**src/rtl/oneshot_blink_ctrl_if.sv**
```systemverilog
// ============================================================================
// Module      : oneshot_blink_ctrl_if
// Description : Trigger and status bundle of the one-shot LED blink controller.
// Revision    : 1.0 - initial release
// ============================================================================
`default_nettype none

interface oneshot_blink_ctrl_if;
  logic       iBtnPulse;
  logic       oLed;
  logic       oBusy;
  logic       oDone;
  logic [3:0] oBlinkCnt;

  modport master (
    output iBtnPulse,
    input  oLed,
    input  oBusy,
    input  oDone,
    input  oBlinkCnt
  );

  modport slave (
    input  iBtnPulse,
    output oLed,
    output oBusy,
    output oDone,
    output oBlinkCnt
  );
endinterface

`default_nettype wire

```
**src/rtl/oneshot_blink_ctrl.sv**
```systemverilog
// ============================================================================
// Module      : oneshot_blink_ctrl
// Description : Button-triggered burst of BLINKS LED on/off blinks.
//               Optional macro ONESHOT_RETRIGGER_EN: a trigger during a burst
//               restarts it; otherwise such triggers are ignored.
// Revision    : 1.0 - initial release
// ============================================================================
`default_nettype none

module oneshot_blink_ctrl #(
  parameter int TICK_DIV = 50000,
  parameter int ON_MS    = 250,
  parameter int OFF_MS   = 250,
  parameter int BLINKS   = 3
) (
  input  wire                    CLK,
  input  wire                    RESETn,
  oneshot_blink_ctrl_if.slave    bus
);

  localparam logic [63:0] c_ON_CYC  = 64'(ON_MS) * 64'(TICK_DIV);
  localparam logic [63:0] c_OFF_CYC = 64'(OFF_MS) * 64'(TICK_DIV);
  localparam logic [63:0] c_MAX_CYC = (c_ON_CYC > c_OFF_CYC) ? c_ON_CYC : c_OFF_CYC;
  localparam int          c_CNT_W   = ($clog2(c_MAX_CYC) < 1) ? 1 : $clog2(c_MAX_CYC);

  localparam logic [c_CNT_W-1:0] c_ON_LAST  = c_CNT_W'(c_ON_CYC - 64'd1);
  localparam logic [c_CNT_W-1:0] c_OFF_LAST = c_CNT_W'(c_OFF_CYC - 64'd1);
  localparam logic [3:0]         c_BLINKS   = 4'(BLINKS);

  generate
    if ((BLINKS < 1) || (BLINKS > 15)) begin : g_badBlinks
      $error("oneshot_blink_ctrl: BLINKS must be in 1..15");
    end
  endgenerate

  typedef enum logic [1:0] {
    IDLE = 2'd0,
    ON   = 2'd1,
    OFF  = 2'd2
  } state_t;

  state_t               r_state;
  logic [c_CNT_W-1:0]   r_cycCnt;
  logic [3:0]           r_blinkCnt;
  logic                 r_led;
  logic                 r_busy;
  logic                 r_done;

  logic                 w_start;
  logic [3:0]           w_nextBlink;

  // A trigger always wins over the running sequence when it is allowed to start a burst.
  always_comb begin
    w_start = 1'b0;
`ifdef ONESHOT_RETRIGGER_EN
    w_start = bus.iBtnPulse;
`else
    w_start = bus.iBtnPulse && (r_state == IDLE);
`endif
  end

  assign w_nextBlink = r_blinkCnt + 4'd1;

  always_ff @(posedge CLK or negedge RESETn) begin
    if (!RESETn) begin
      r_state    <= IDLE;
      r_cycCnt   <= '0;
      r_blinkCnt <= 4'd0;
      r_led      <= 1'b0;
      r_busy     <= 1'b0;
      r_done     <= 1'b0;
    end else begin
      r_done <= 1'b0;
      if (w_start) begin
        r_state    <= ON;
        r_cycCnt   <= '0;
        r_blinkCnt <= 4'd0;
        r_led      <= 1'b1;
        r_busy     <= 1'b1;
      end else begin
        case (r_state)
          IDLE: begin
            r_cycCnt <= '0;
          end
          ON: begin
            if (r_cycCnt == c_ON_LAST) begin
              r_state  <= OFF;
              r_cycCnt <= '0;
              r_led    <= 1'b0;
            end else begin
              r_cycCnt <= r_cycCnt + 1'b1;
            end
          end
          OFF: begin
            if (r_cycCnt == c_OFF_LAST) begin
              r_cycCnt   <= '0;
              r_blinkCnt <= w_nextBlink;
              if (w_nextBlink == c_BLINKS) begin
                r_state <= IDLE;
                r_busy  <= 1'b0;
                r_done  <= 1'b1;
              end else begin
                r_state <= ON;
                r_led   <= 1'b1;
              end
            end else begin
              r_cycCnt <= r_cycCnt + 1'b1;
            end
          end
          default: begin
            r_state  <= IDLE;
            r_cycCnt <= '0;
            r_led    <= 1'b0;
            r_busy   <= 1'b0;
          end
        endcase
      end
    end
  end

  assign bus.oLed      = r_led;
  assign bus.oBusy     = r_busy;
  assign bus.oDone     = r_done;
  assign bus.oBlinkCnt = r_blinkCnt;

endmodule

`default_nettype wire
```
**src/flat_wrapper.sv**
```systemverilog
// flat-port wrapper written by rule: the top's interface ports become plain ports
module oneshot_blink_ctrl_flat 
#(
  parameter int TICK_DIV = 50000,
  parameter int ON_MS    = 250,
  parameter int OFF_MS   = 250,
  parameter int BLINKS   = 3
)
  (CLK, RESETn, bus_iBtnPulse, bus_oLed, bus_oBusy, bus_oDone, bus_oBlinkCnt);
  oneshot_blink_ctrl_if bus_i ();
  input  wire CLK;
  input  wire RESETn;
  input wire logic [$bits(bus_i.iBtnPulse)-1:0] bus_iBtnPulse;
  output wire logic [$bits(bus_i.oLed)-1:0] bus_oLed;
  output wire logic [$bits(bus_i.oBusy)-1:0] bus_oBusy;
  output wire logic [$bits(bus_i.oDone)-1:0] bus_oDone;
  output wire logic [$bits(bus_i.oBlinkCnt)-1:0] bus_oBlinkCnt;
  assign bus_i.iBtnPulse = bus_iBtnPulse;
  assign bus_oLed = bus_i.oLed;
  assign bus_oBusy = bus_i.oBusy;
  assign bus_oDone = bus_i.oDone;
  assign bus_oBlinkCnt = bus_i.oBlinkCnt;
  oneshot_blink_ctrl #(.TICK_DIV(TICK_DIV), .ON_MS(ON_MS), .OFF_MS(OFF_MS), .BLINKS(BLINKS)) u_core (.CLK(CLK), .RESETn(RESETn), .bus(bus_i));
endmodule
```
**config.mk**
```make
export PLATFORM = ihp-sg13g2
export DESIGN_NAME = oneshot_blink_ctrl_flat
export DESIGN_NICKNAME = d
export VERILOG_FILES = /design/src/rtl/oneshot_blink_ctrl_if.sv /design/src/rtl/oneshot_blink_ctrl.sv /design/src/flat_wrapper.sv
export SDC_FILE = /design/constraint.sdc
export NUM_CORES = 1
export LEC_CHECK = 0
export BUFFER_PORTS_ARGS = -buffer_cell sg13g2_buf_2
export CAP_MARGIN = 30
export CORE_UTILIZATION = 53
export CTS_CLUSTER_DIAMETER = 50
export DETAILED_ROUTE_END_ITERATION = 10
export GPL_TIMING_DRIVEN = 0
export PLACE_DENSITY = 0.78
export REMOVE_ABC_BUFFERS = 1
export SYNTH_ARGS = -nofsm -noshare
export SYNTH_HDL_FRONTEND = slang
export SYNTH_SLANG_ARGS = --single-unit
```
**constraint.sdc**
```tcl
create_clock -name CLK -period 2.55 [get_ports CLK]
set_input_delay 0.3825 -clock CLK [delete_from_list [all_inputs] [get_ports CLK]]
set_output_delay 0.3825 -clock CLK [all_outputs]
set_load 0.02 [all_outputs]
```
# After elaboration in Yosys (flattened, before gate mapping)

Cells that the tools add are included.

Register bits: 33
Bits of input ports: 3
Bits in read-only memories: 0
Bits in writable memories: 0
Word-level logic and storage cells: 52
Latch bits: 0
Memories kept: 0
Output and inout bits: 7

Eq/ne operators: 10
Multiply operators: 0
Muxes and demuxes: 24
Bitwise gates (word level): 0
Div/mod/pow operators: 0
Reduce and logical (&&, ||, !) cells: 10
Shifts and indexed selects: 0
$add $sub $neg: 2
Magnitude comparators: 0

Operator list:

| cell                    | number |
|---|---|
| $mux W24                | 3 |
| $add A24 B1 Y24 const B | 1 |
| $eq A24 B24 Y1 const B  | 1 |
| $mux W1                 | 12 |
| $mux W4                 | 3 |
| $ne A3 B1 Y1 const B    | 3 |
| $mux W2                 | 3 |
| $pmux W2 S3             | 1 |
| $reduce_and A3 Y1       | 2 |
| $add A4 B1 Y4 const B   | 1 |
| $eq A4 B2 Y1 const B    | 1 |
| $ne A2 B1 Y1 const B    | 2 |
| $reduce_and A4 Y1       | 1 |
| $reduce_bool A2 Y1      | 2 |
| $reduce_or A2 Y1        | 2 |
| $ne A3 B2 Y1 const B    | 1 |
| $pmux W1 S3             | 1 |
| $eq A2 B1 Y1 const B    | 1 |
| $eq A2 B2 Y1 const B    | 1 |
| $logic_not A2 Y1        | 1 |
| $pmux W1 S2             | 1 |
| $reduce_and A2 Y1       | 1 |
| $logic_and A1 B1 Y1     | 1 |

# Depth between registers and ports, before layout

Gate-level depths: netlist of run 1.

Depth in word-level cells: 6
Mapped depth: 7

# Least setup slack after synthesis of run 1

OpenSTA, ideal clock, no wires.

Kind: register -> register
Start: reg u_core.r_cycCnt[0]
End: reg u_core.r_blinkCnt[2], in the netlist u_core.bus.oBlinkCnt[2]
Buffers on the path: 2
Setup slack: 1,397 ps
Stages on the path, launching flop included: 7
Data arrival time: 1,015 ps
Cells stage by stage: dfrbpq_1 > and4_2 > buf_8 > nand4_1 > buf_4 > or4_1 > a221oi_1

Word-level cells in the longest chain between the ends: 3

RTL lines:

| what                                | RTL line                  | RTL |
|---|---|---|
| start, declared                     | oneshot_blink_ctrl.sv:43  | `logic [c_CNT_W-1:0] r_cycCnt;` |
| start signal, assigned              | oneshot_blink_ctrl.sv:91  | `r_cycCnt <= r_cycCnt + 1'b1;` |
| start signal, assigned              | oneshot_blink_ctrl.sv:107 | `r_cycCnt <= r_cycCnt + 1'b1;` |
| $eq A24 B24 Y1                      | oneshot_blink_ctrl.sv:95  | `if (r_cycCnt == c_OFF_LAST) begin` |
| $reduce_bool A2 Y1 (no source line) | -                         |  |
| $reduce_and A2 Y1 (no source line)  | -                         |  |
| end signal, assigned                | oneshot_blink_ctrl.sv:97  | `r_blinkCnt <= w_nextBlink;` |
| end, declared                       | oneshot_blink_ctrl.sv:44  | `logic [3:0] r_blinkCnt;` |

Every way passes these cells.
A chain may end at the register's enable or synchronous reset.

# Worst setup path after layout of run 1

Ends and elaborated chain as after synthesis.

==> results.sh, run 1 <==
export IMPL_metal2Wirelength_um=2830
export IMPL_synth_area_mm2=0.00345
export IMPL_yosys_warnings=1
export IMPL_worst_endpoint_required_ps=2640
export IMPL_drive_gt1_share_pct=7.88
export IMPL_cts_buffers=9
export IMPL_fillers=315
export IMPL_grt_pass1_vias=1626
export IMPL_post_cts_resized=0
export IMPL_synth_main_ff_cell="dfrbpq_1"
export IMPL_layout_commonest_cell="dfrbpq_1"
export IMPL_cts_clk_slew_worst_paths_ps=40
export IMPL_power_leakage_nw=166
export IMPL_clock_root_buffer="buf_4"
export IMPL_criticalPathCategory="flip-flop to flip-flop"
export IMPL_ys_types=29
export IMPL_drt_initial_drc_count=138
export IMPL_fin_cells=241
export IMPL_vias_per_cell=6.80
export IMPL_wirelength_um=5600
export IMPL_start_util_pct=56.9
export IMPL_dp_final_hpwl_um=4100
export IMPL_io_pins=10
export IMPL_fin_nets=239
export IMPL_drv_fanout=0
export IMPL_layout_common_cells="dfrbpq_1 (33), nor2_1 (20), nand2_1 (16), o21ai_1 (16), a21oi_1 (16)"
export IMPL_r2r_start="u_core.r_cycCnt[0]"
export IMPL_cp_data_arrival_time_ps=1570
export IMPL_maxCapViolCount=0
export IMPL_syn_area_per_cell_um2=15.9
export IMPL_clockBufferDepth=2
export IMPL_wl_metal4_um=216
export IMPL_maxSlewViolCount=0
export IMPL_grt_usage_pct=6.14
export IMPL_final_setup_tns_ps=0
export IMPL_vias=1639
export IMPL_skew_ps=5.67
export IMPL_hold_viol_final=0
export IMPL_place_congestion=0.476
export IMPL_setup_violations=0
export IMPL_synth_cells=217
export IMPL_grt_antenna_before_repair=0
export IMPL_grt_overflow=0
export IMPL_insertion_delay_ps=230
export IMPL_holdWs_ps=326
export IMPL_cp_start_kind="flip-flop"
export IMPL_numPortBuffers=9
export IMPL_cts_setup_buffers=0
export IMPL_ff_latch_area_mm2=0.00162
export IMPL_metal3_length_um=2550
export IMPL_crit_start="u_core.r_cycCnt[0]"
export IMPL_n_antenna_cell=0
export IMPL_die_w_um=116
export IMPL_grt_max_degree=9
export IMPL_drc=0
export IMPL_cts_sinks=33
export IMPL_multiInputGateArea_mm2=0.00163
export IMPL_min_path_type="flip-flop to flip-flop"
export IMPL_crit_path_end_kind="flip-flop"
export IMPL_rsz0062_at_grt="false"
export IMPL_path_max_fanout=7
export IMPL_ys_ff_latch=33
export IMPL_placed_area_mm2=0.00347
export IMPL_relSlewSlack_pct=82.8
export IMPL_vdd_drop_max_uv=2620
export IMPL_htree_levels=3
export IMPL_grt_pass1_wl_um=9400
export IMPL_postRouteAntennaNets=0
export IMPL_dp_cells=225
export IMPL_fin_area_mm2=0.00364
export IMPL_cts_tree="built"
export IMPL_die_area_mm2=0.0134
export IMPL_num_tap_cells=0
export IMPL_ctsHoldBuffers=0
export IMPL_fmax_mhz=673
export IMPL_core_area_mm2=0.00606
export IMPL_dr_pass1_iters=4
export IMPL_power_density_mw_per_mm2=263
export IMPL_row_count=20
export IMPL_period_share_pct=58.3
export IMPL_synth_seq_area_share_pct=46.9
export IMPL_hold_path_startpoint="u_core.r_cycCnt[0]"
export IMPL_fin_crit_ps=1490
export IMPL_tightest_slew_ps=431
export IMPL_die_y_um=116
export IMPL_wl_per_cell_um=23.2
export IMPL_outcome="finished, final reports clean"
export IMPL_synthToLayoutAreaGrowth_pct=5.69
==> cells in the mapped netlist, drive strengths merged, types with 2 or more instances <==
library cell | instances | area [um2]
nor2b | 7 | 63.5
and3 | 5 | 63.5
xor2 | 6 | 87.1
buf | 16 | 163
nor2 | 20 | 145
and4 | 5 | 74.4
nor3 | 6 | 54.4
mux2 | 3 | 54.4
o21ai | 16 | 145
nand4 | 14 | 152
dfrbpq | 33 | 1620
or3 | 7 | 88.9
nor4 | 5 | 54.4
or4 | 3 | 43.5
nand2 | 16 | 116
a221oi | 2 | 29.0
nand2b | 6 | 54.4
nand3 | 11 | 99.8
and2 | 6 | 54.4
inv | 6 | 32.7
xnor2 | 5 | 72.6
a21oi | 16 | 145
==> worst max-delay path, stage by stage, from the launching register on <==
cell      delay [ps]
dfrbpq_1         230
and4_2           210
buf_1            110
nand4_1          380
or4_1            280
a221oi_1         150
==> routing by layer <==
metal   part of all wire, %  vias to the layer above  track usage (%)
Metal5                    0                        -                0
Metal2                   51                      763             16.0
Metal4                  3.9                        0                0
Metal3                   46                       40             9.45
Metal1                    -                      836                -
==> metrics by stage <==
step | power [mW] | utilization, % | setup slack (ps)
floorplan | 0.692 | - | 1140
global placement | 0.699 | 55.5 | 885
detailed placement | 0.701 | 57.3 | 1090
CTS | 0.964 | 60.1 | 1080
global route | 0.986 | 60.1 | 969
finish | 0.959 | 60.1 | 1060
==> flip-flops by register name (all words and copies together) (netlist names) <==
signal	count
u_core.r_state	2
u_core.bus.oLed	1
u_core.bus.oBusy	1
u_core.r_cycCnt	24
u_core.bus.oDone	1
u_core.bus.oBlinkCnt	4
==> cell families after synthesis <==
group	count (synthesis)	share of synthesized area (%)
simple gates	113	31.5
mux	3	1.58
compound gates	35	9.64
buf+inv	22	5.69
flops	33	46.9
xor+xnor	11	4.63
==> path summary, 6_finish.rpt <==
check / cells after the start / to / slack (ps)
hold / removal: 1 / u_core.r_cycCnt[0] / 330
setup reg to reg: 5 / u_core.bus.oBlinkCnt[2] / 1060
min in group asynchronous: 1 / u_core.r_cycCnt[8] / 340
setup / recovery: 5 / u_core.bus.oBlinkCnt[2] / 1060
hold reg to reg: 1 / u_core.r_cycCnt[0] / 330
max in group asynchronous: 3 / u_core.r_cycCnt[12] / 1670
==> area by class of cell <==
cell class	count	share of cell area [%]
clock buffers	9	3.59
clock inverters	7	1.05
inverters	6	0.897
multi-input cells	162	44.8
flip-flops and latches	33	44.4
repair buffers	24	5.23
==> report_power, final <==
| group | switching (mW) | internal [mW] | total (mW) |
|---|---|---|---|
| combinational | 0.00779 | 0.00236 | 0.0102 |
| clock | 0.129 | 0.137 | 0.266 |
| sequential | 0.0000000000822 | 0.683 | 0.683 |
| total | 0.136 | 0.823 | 0.959 |
(Power assumes the default switching activity.)
==> run 2, diff against run 1 <==
==> constraint.sdc (replaced) <==
create_clock -name CLK -period 1.4 [get_ports CLK]
set_input_delay 0.21 -clock CLK [delete_from_list [all_inputs] [get_ports CLK]]
set_output_delay 0.21 -clock CLK [all_outputs]
set_load 0.02 [all_outputs]
==> run 2 against run 1 <==
Against the previous run: worst setup slack lost 950 ps; final area increased by 2.5%; flip-flop and latch count unchanged; core utilization increased by 1.5 points; critical path depth did not move; non-clock buffer count rose by 8; total power is 82% higher; sequential power grew 83%; critical path type unchanged.
==> results.sh, run 2 (synthesis results as in run 1) <==
export IMPL_outcome="finished, final reports clean"
export IMPL_drc=0
export IMPL_dr_pass1_iters=4
export IMPL_vias_per_cell=6.76
export IMPL_grt_pass1_vias=1667
export IMPL_intPower_mw=1.50
export IMPL_layout_common_cells="dfrbpq_1 (32), nor2_1 (20), nand2_1 (16), o21ai_1 (16), a21oi_1 (16)"
export IMPL_path_max_fanout=8
export IMPL_cp_start_kind="flip-flop"
export IMPL_regMostFlops="u_core.r_cycCnt"
export IMPL_ctsHoldBuffers=0
export IMPL_setup_violations=0
export IMPL_num_tap_cells=0
export IMPL_fin_crit_ps=1290
export IMPL_cts_clk_slew_worst_paths_ps=40
export IMPL_fin_area_mm2=0.00373
export IMPL_p_clk_share_pct=27.6
export IMPL_place_congestion=0.476
export IMPL_grt_max_degree=9
export IMPL_clockBufferDepth=2
export IMPL_maxSlewViolCount=0
export IMPL_cts_tree="built"
export IMPL_fmax_mhz=776
export IMPL_io_pins=10
export IMPL_hold_viol_final=0
export IMPL_largest_register_ffs=24
export IMPL_cp_data_arrival_time_ps=1390
export IMPL_grt_usage_pct=6.30
export IMPL_rsz0062_at_grt="false"
export IMPL_die_area_mm2=0.0134
export IMPL_seqPwrFrac_pct=71.3
export IMPL_grt_overflow=0
export IMPL_finalPower_mw=1.75
export IMPL_metal2Wirelength_um=3060
export IMPL_insertion_delay_ps=220
export IMPL_cts_sinks=33
export IMPL_skew_ps=5.87
export IMPL_top_layer="Metal4"
export IMPL_power_leakage_nw=162
export IMPL_clock_root_buffer="buf_4"
export IMPL_cp_cell_sequence="and4_1 > and4_1 > a21o_2 > buf_2 > a21oi_1"
export IMPL_dp_cells=225
export IMPL_die_w_um=116
export IMPL_final_setup_tns_ps=0
export IMPL_drt_initial_drc_count=196
export IMPL_wirelength_um=5780
export IMPL_fin_nets=247
export IMPL_crit_path_end_kind="flip-flop"
export IMPL_maxCapViolCount=0
export IMPL_start_util_pct=56.9
export IMPL_tightest_slew_ps=222
export IMPL_min_path_type="input pin to asynchronous set/reset pin"
export IMPL_critPathMostFrequentCell="and4_1"
export IMPL_relSlewSlack_pct=91.1
export IMPL_postRouteAntennaNets=0
export IMPL_wl_per_cell_um=23.2
export IMPL_core_area_mm2=0.00606
export IMPL_max_stage_delay_ps=270
export IMPL_n_antenna_cell=0
export IMPL_drv_fanout=0
export IMPL_row_count=20
export IMPL_power_density_mw_per_mm2=468
export IMPL_vdd_drop_max_uv=4740
export IMPL_cts_buffers=9
export IMPL_vias=1683
export IMPL_worst_endpoint_required_ps=1500
export IMPL_period_share_pct=92.0
export IMPL_dp_final_hpwl_um=4100
export IMPL_htree_levels=3
export IMPL_placed_area_mm2=0.00347
export IMPL_metal3_length_um=2540
export IMPL_holdWs_ps=174
export IMPL_die_y_um=116
export IMPL_grt_pass1_wl_um=9660
export IMPL_criticalPathCategory="flip-flop to flip-flop"
export IMPL_switching_share_pct=14.2
export IMPL_crit_slowest_cell="and4_1"
export IMPL_grt_antenna_before_repair=0
export IMPL_numPortBuffers=9
export IMPL_combPwrFrac_pct=1.1
export IMPL_synthToLayoutAreaGrowth_pct=8.37
export IMPL_wl_metal4_um=181
export IMPL_fin_cells=249
export IMPL_switchingPower_mw=0.247
export IMPL_drive_gt1_share_pct=11.6
export IMPL_layout_commonest_cell="dfrbpq_1"
## run 2: timing repair
item                       4_1_cts  5_1_grt
setup buffers                    7        1
pin swaps                        2        0
setup endpoints to repair       13       10
gates resized for setup          2        5
cloned                           0        0
## run 2: layout make-up
| class | instances | area (um2) |
|---|---|---|
| fillers | 310 | 2330 |
| multi-input cells | 162 | 1630 |
| flip-flops and latches | 33 | 1620 |
| repair buffers | 32 | 279 |
| clock buffers | 9 | 131 |
| clock inverters | 7 | 38.1 |
| inverters | 6 | 32.7 |
## run 2: worst max-delay path, delay by kind of cell (launching register included)
kind / cells / cell delay (ps)
flip-flops: 1 / 240
AND/OR/NAND/NOR: 2 / 540
AO/OA/AOI/OAI: 2 / 230
buffers and inverters: 1 / 150
## run 2: path summary, 6_finish.rpt
kind                                startpoint                   to  slack [ps]  cells past startpoint
max in group asynchronous               RESETn     u_core.bus.oBusy         680                      3
min in group CLK            u_core.r_cycCnt[0]   u_core.r_cycCnt[0]         290                      1
hold reg to reg             u_core.r_cycCnt[0]   u_core.r_cycCnt[0]         290                      1
hold / removal                          RESETn   u_core.r_cycCnt[8]         170                      1
setup / recovery           u_core.r_cycCnt[17]  u_core.r_cycCnt[23]         110                      5
setup reg to reg           u_core.r_cycCnt[17]  u_core.r_cycCnt[23]         110                      5
## run 2: per-layer routing
metal | vias up | track usage, %
Metal2 | 779 | 16.5
Metal1 | 853 | -
Metal3 | 51 | 9.58
Metal5 | - | 0
Metal4 | 0 | 0
## run 2: power groups by stage
stage	clock [mW]	combinational [mW]	sequential [mW]
after floorplan	0	0.00110	1.26
after global placement	0	0.0152	1.26
after detailed placement	0	0.0188	1.26
after CTS	0.493	0.0189	1.24
after global routing	0.532	0.0211	1.24
final	0.483	0.0188	1.25
## run 2: per-stage QoR
stage / setup WS [ps] / util (%)
floorplan: -7.11 / -
global placement: -265 / 55.5
detailed placement: -63.6 / 57.3
CTS: 18.2 / 61.3
global route: 13.3 / 61.6
finish: 112 / 61.6
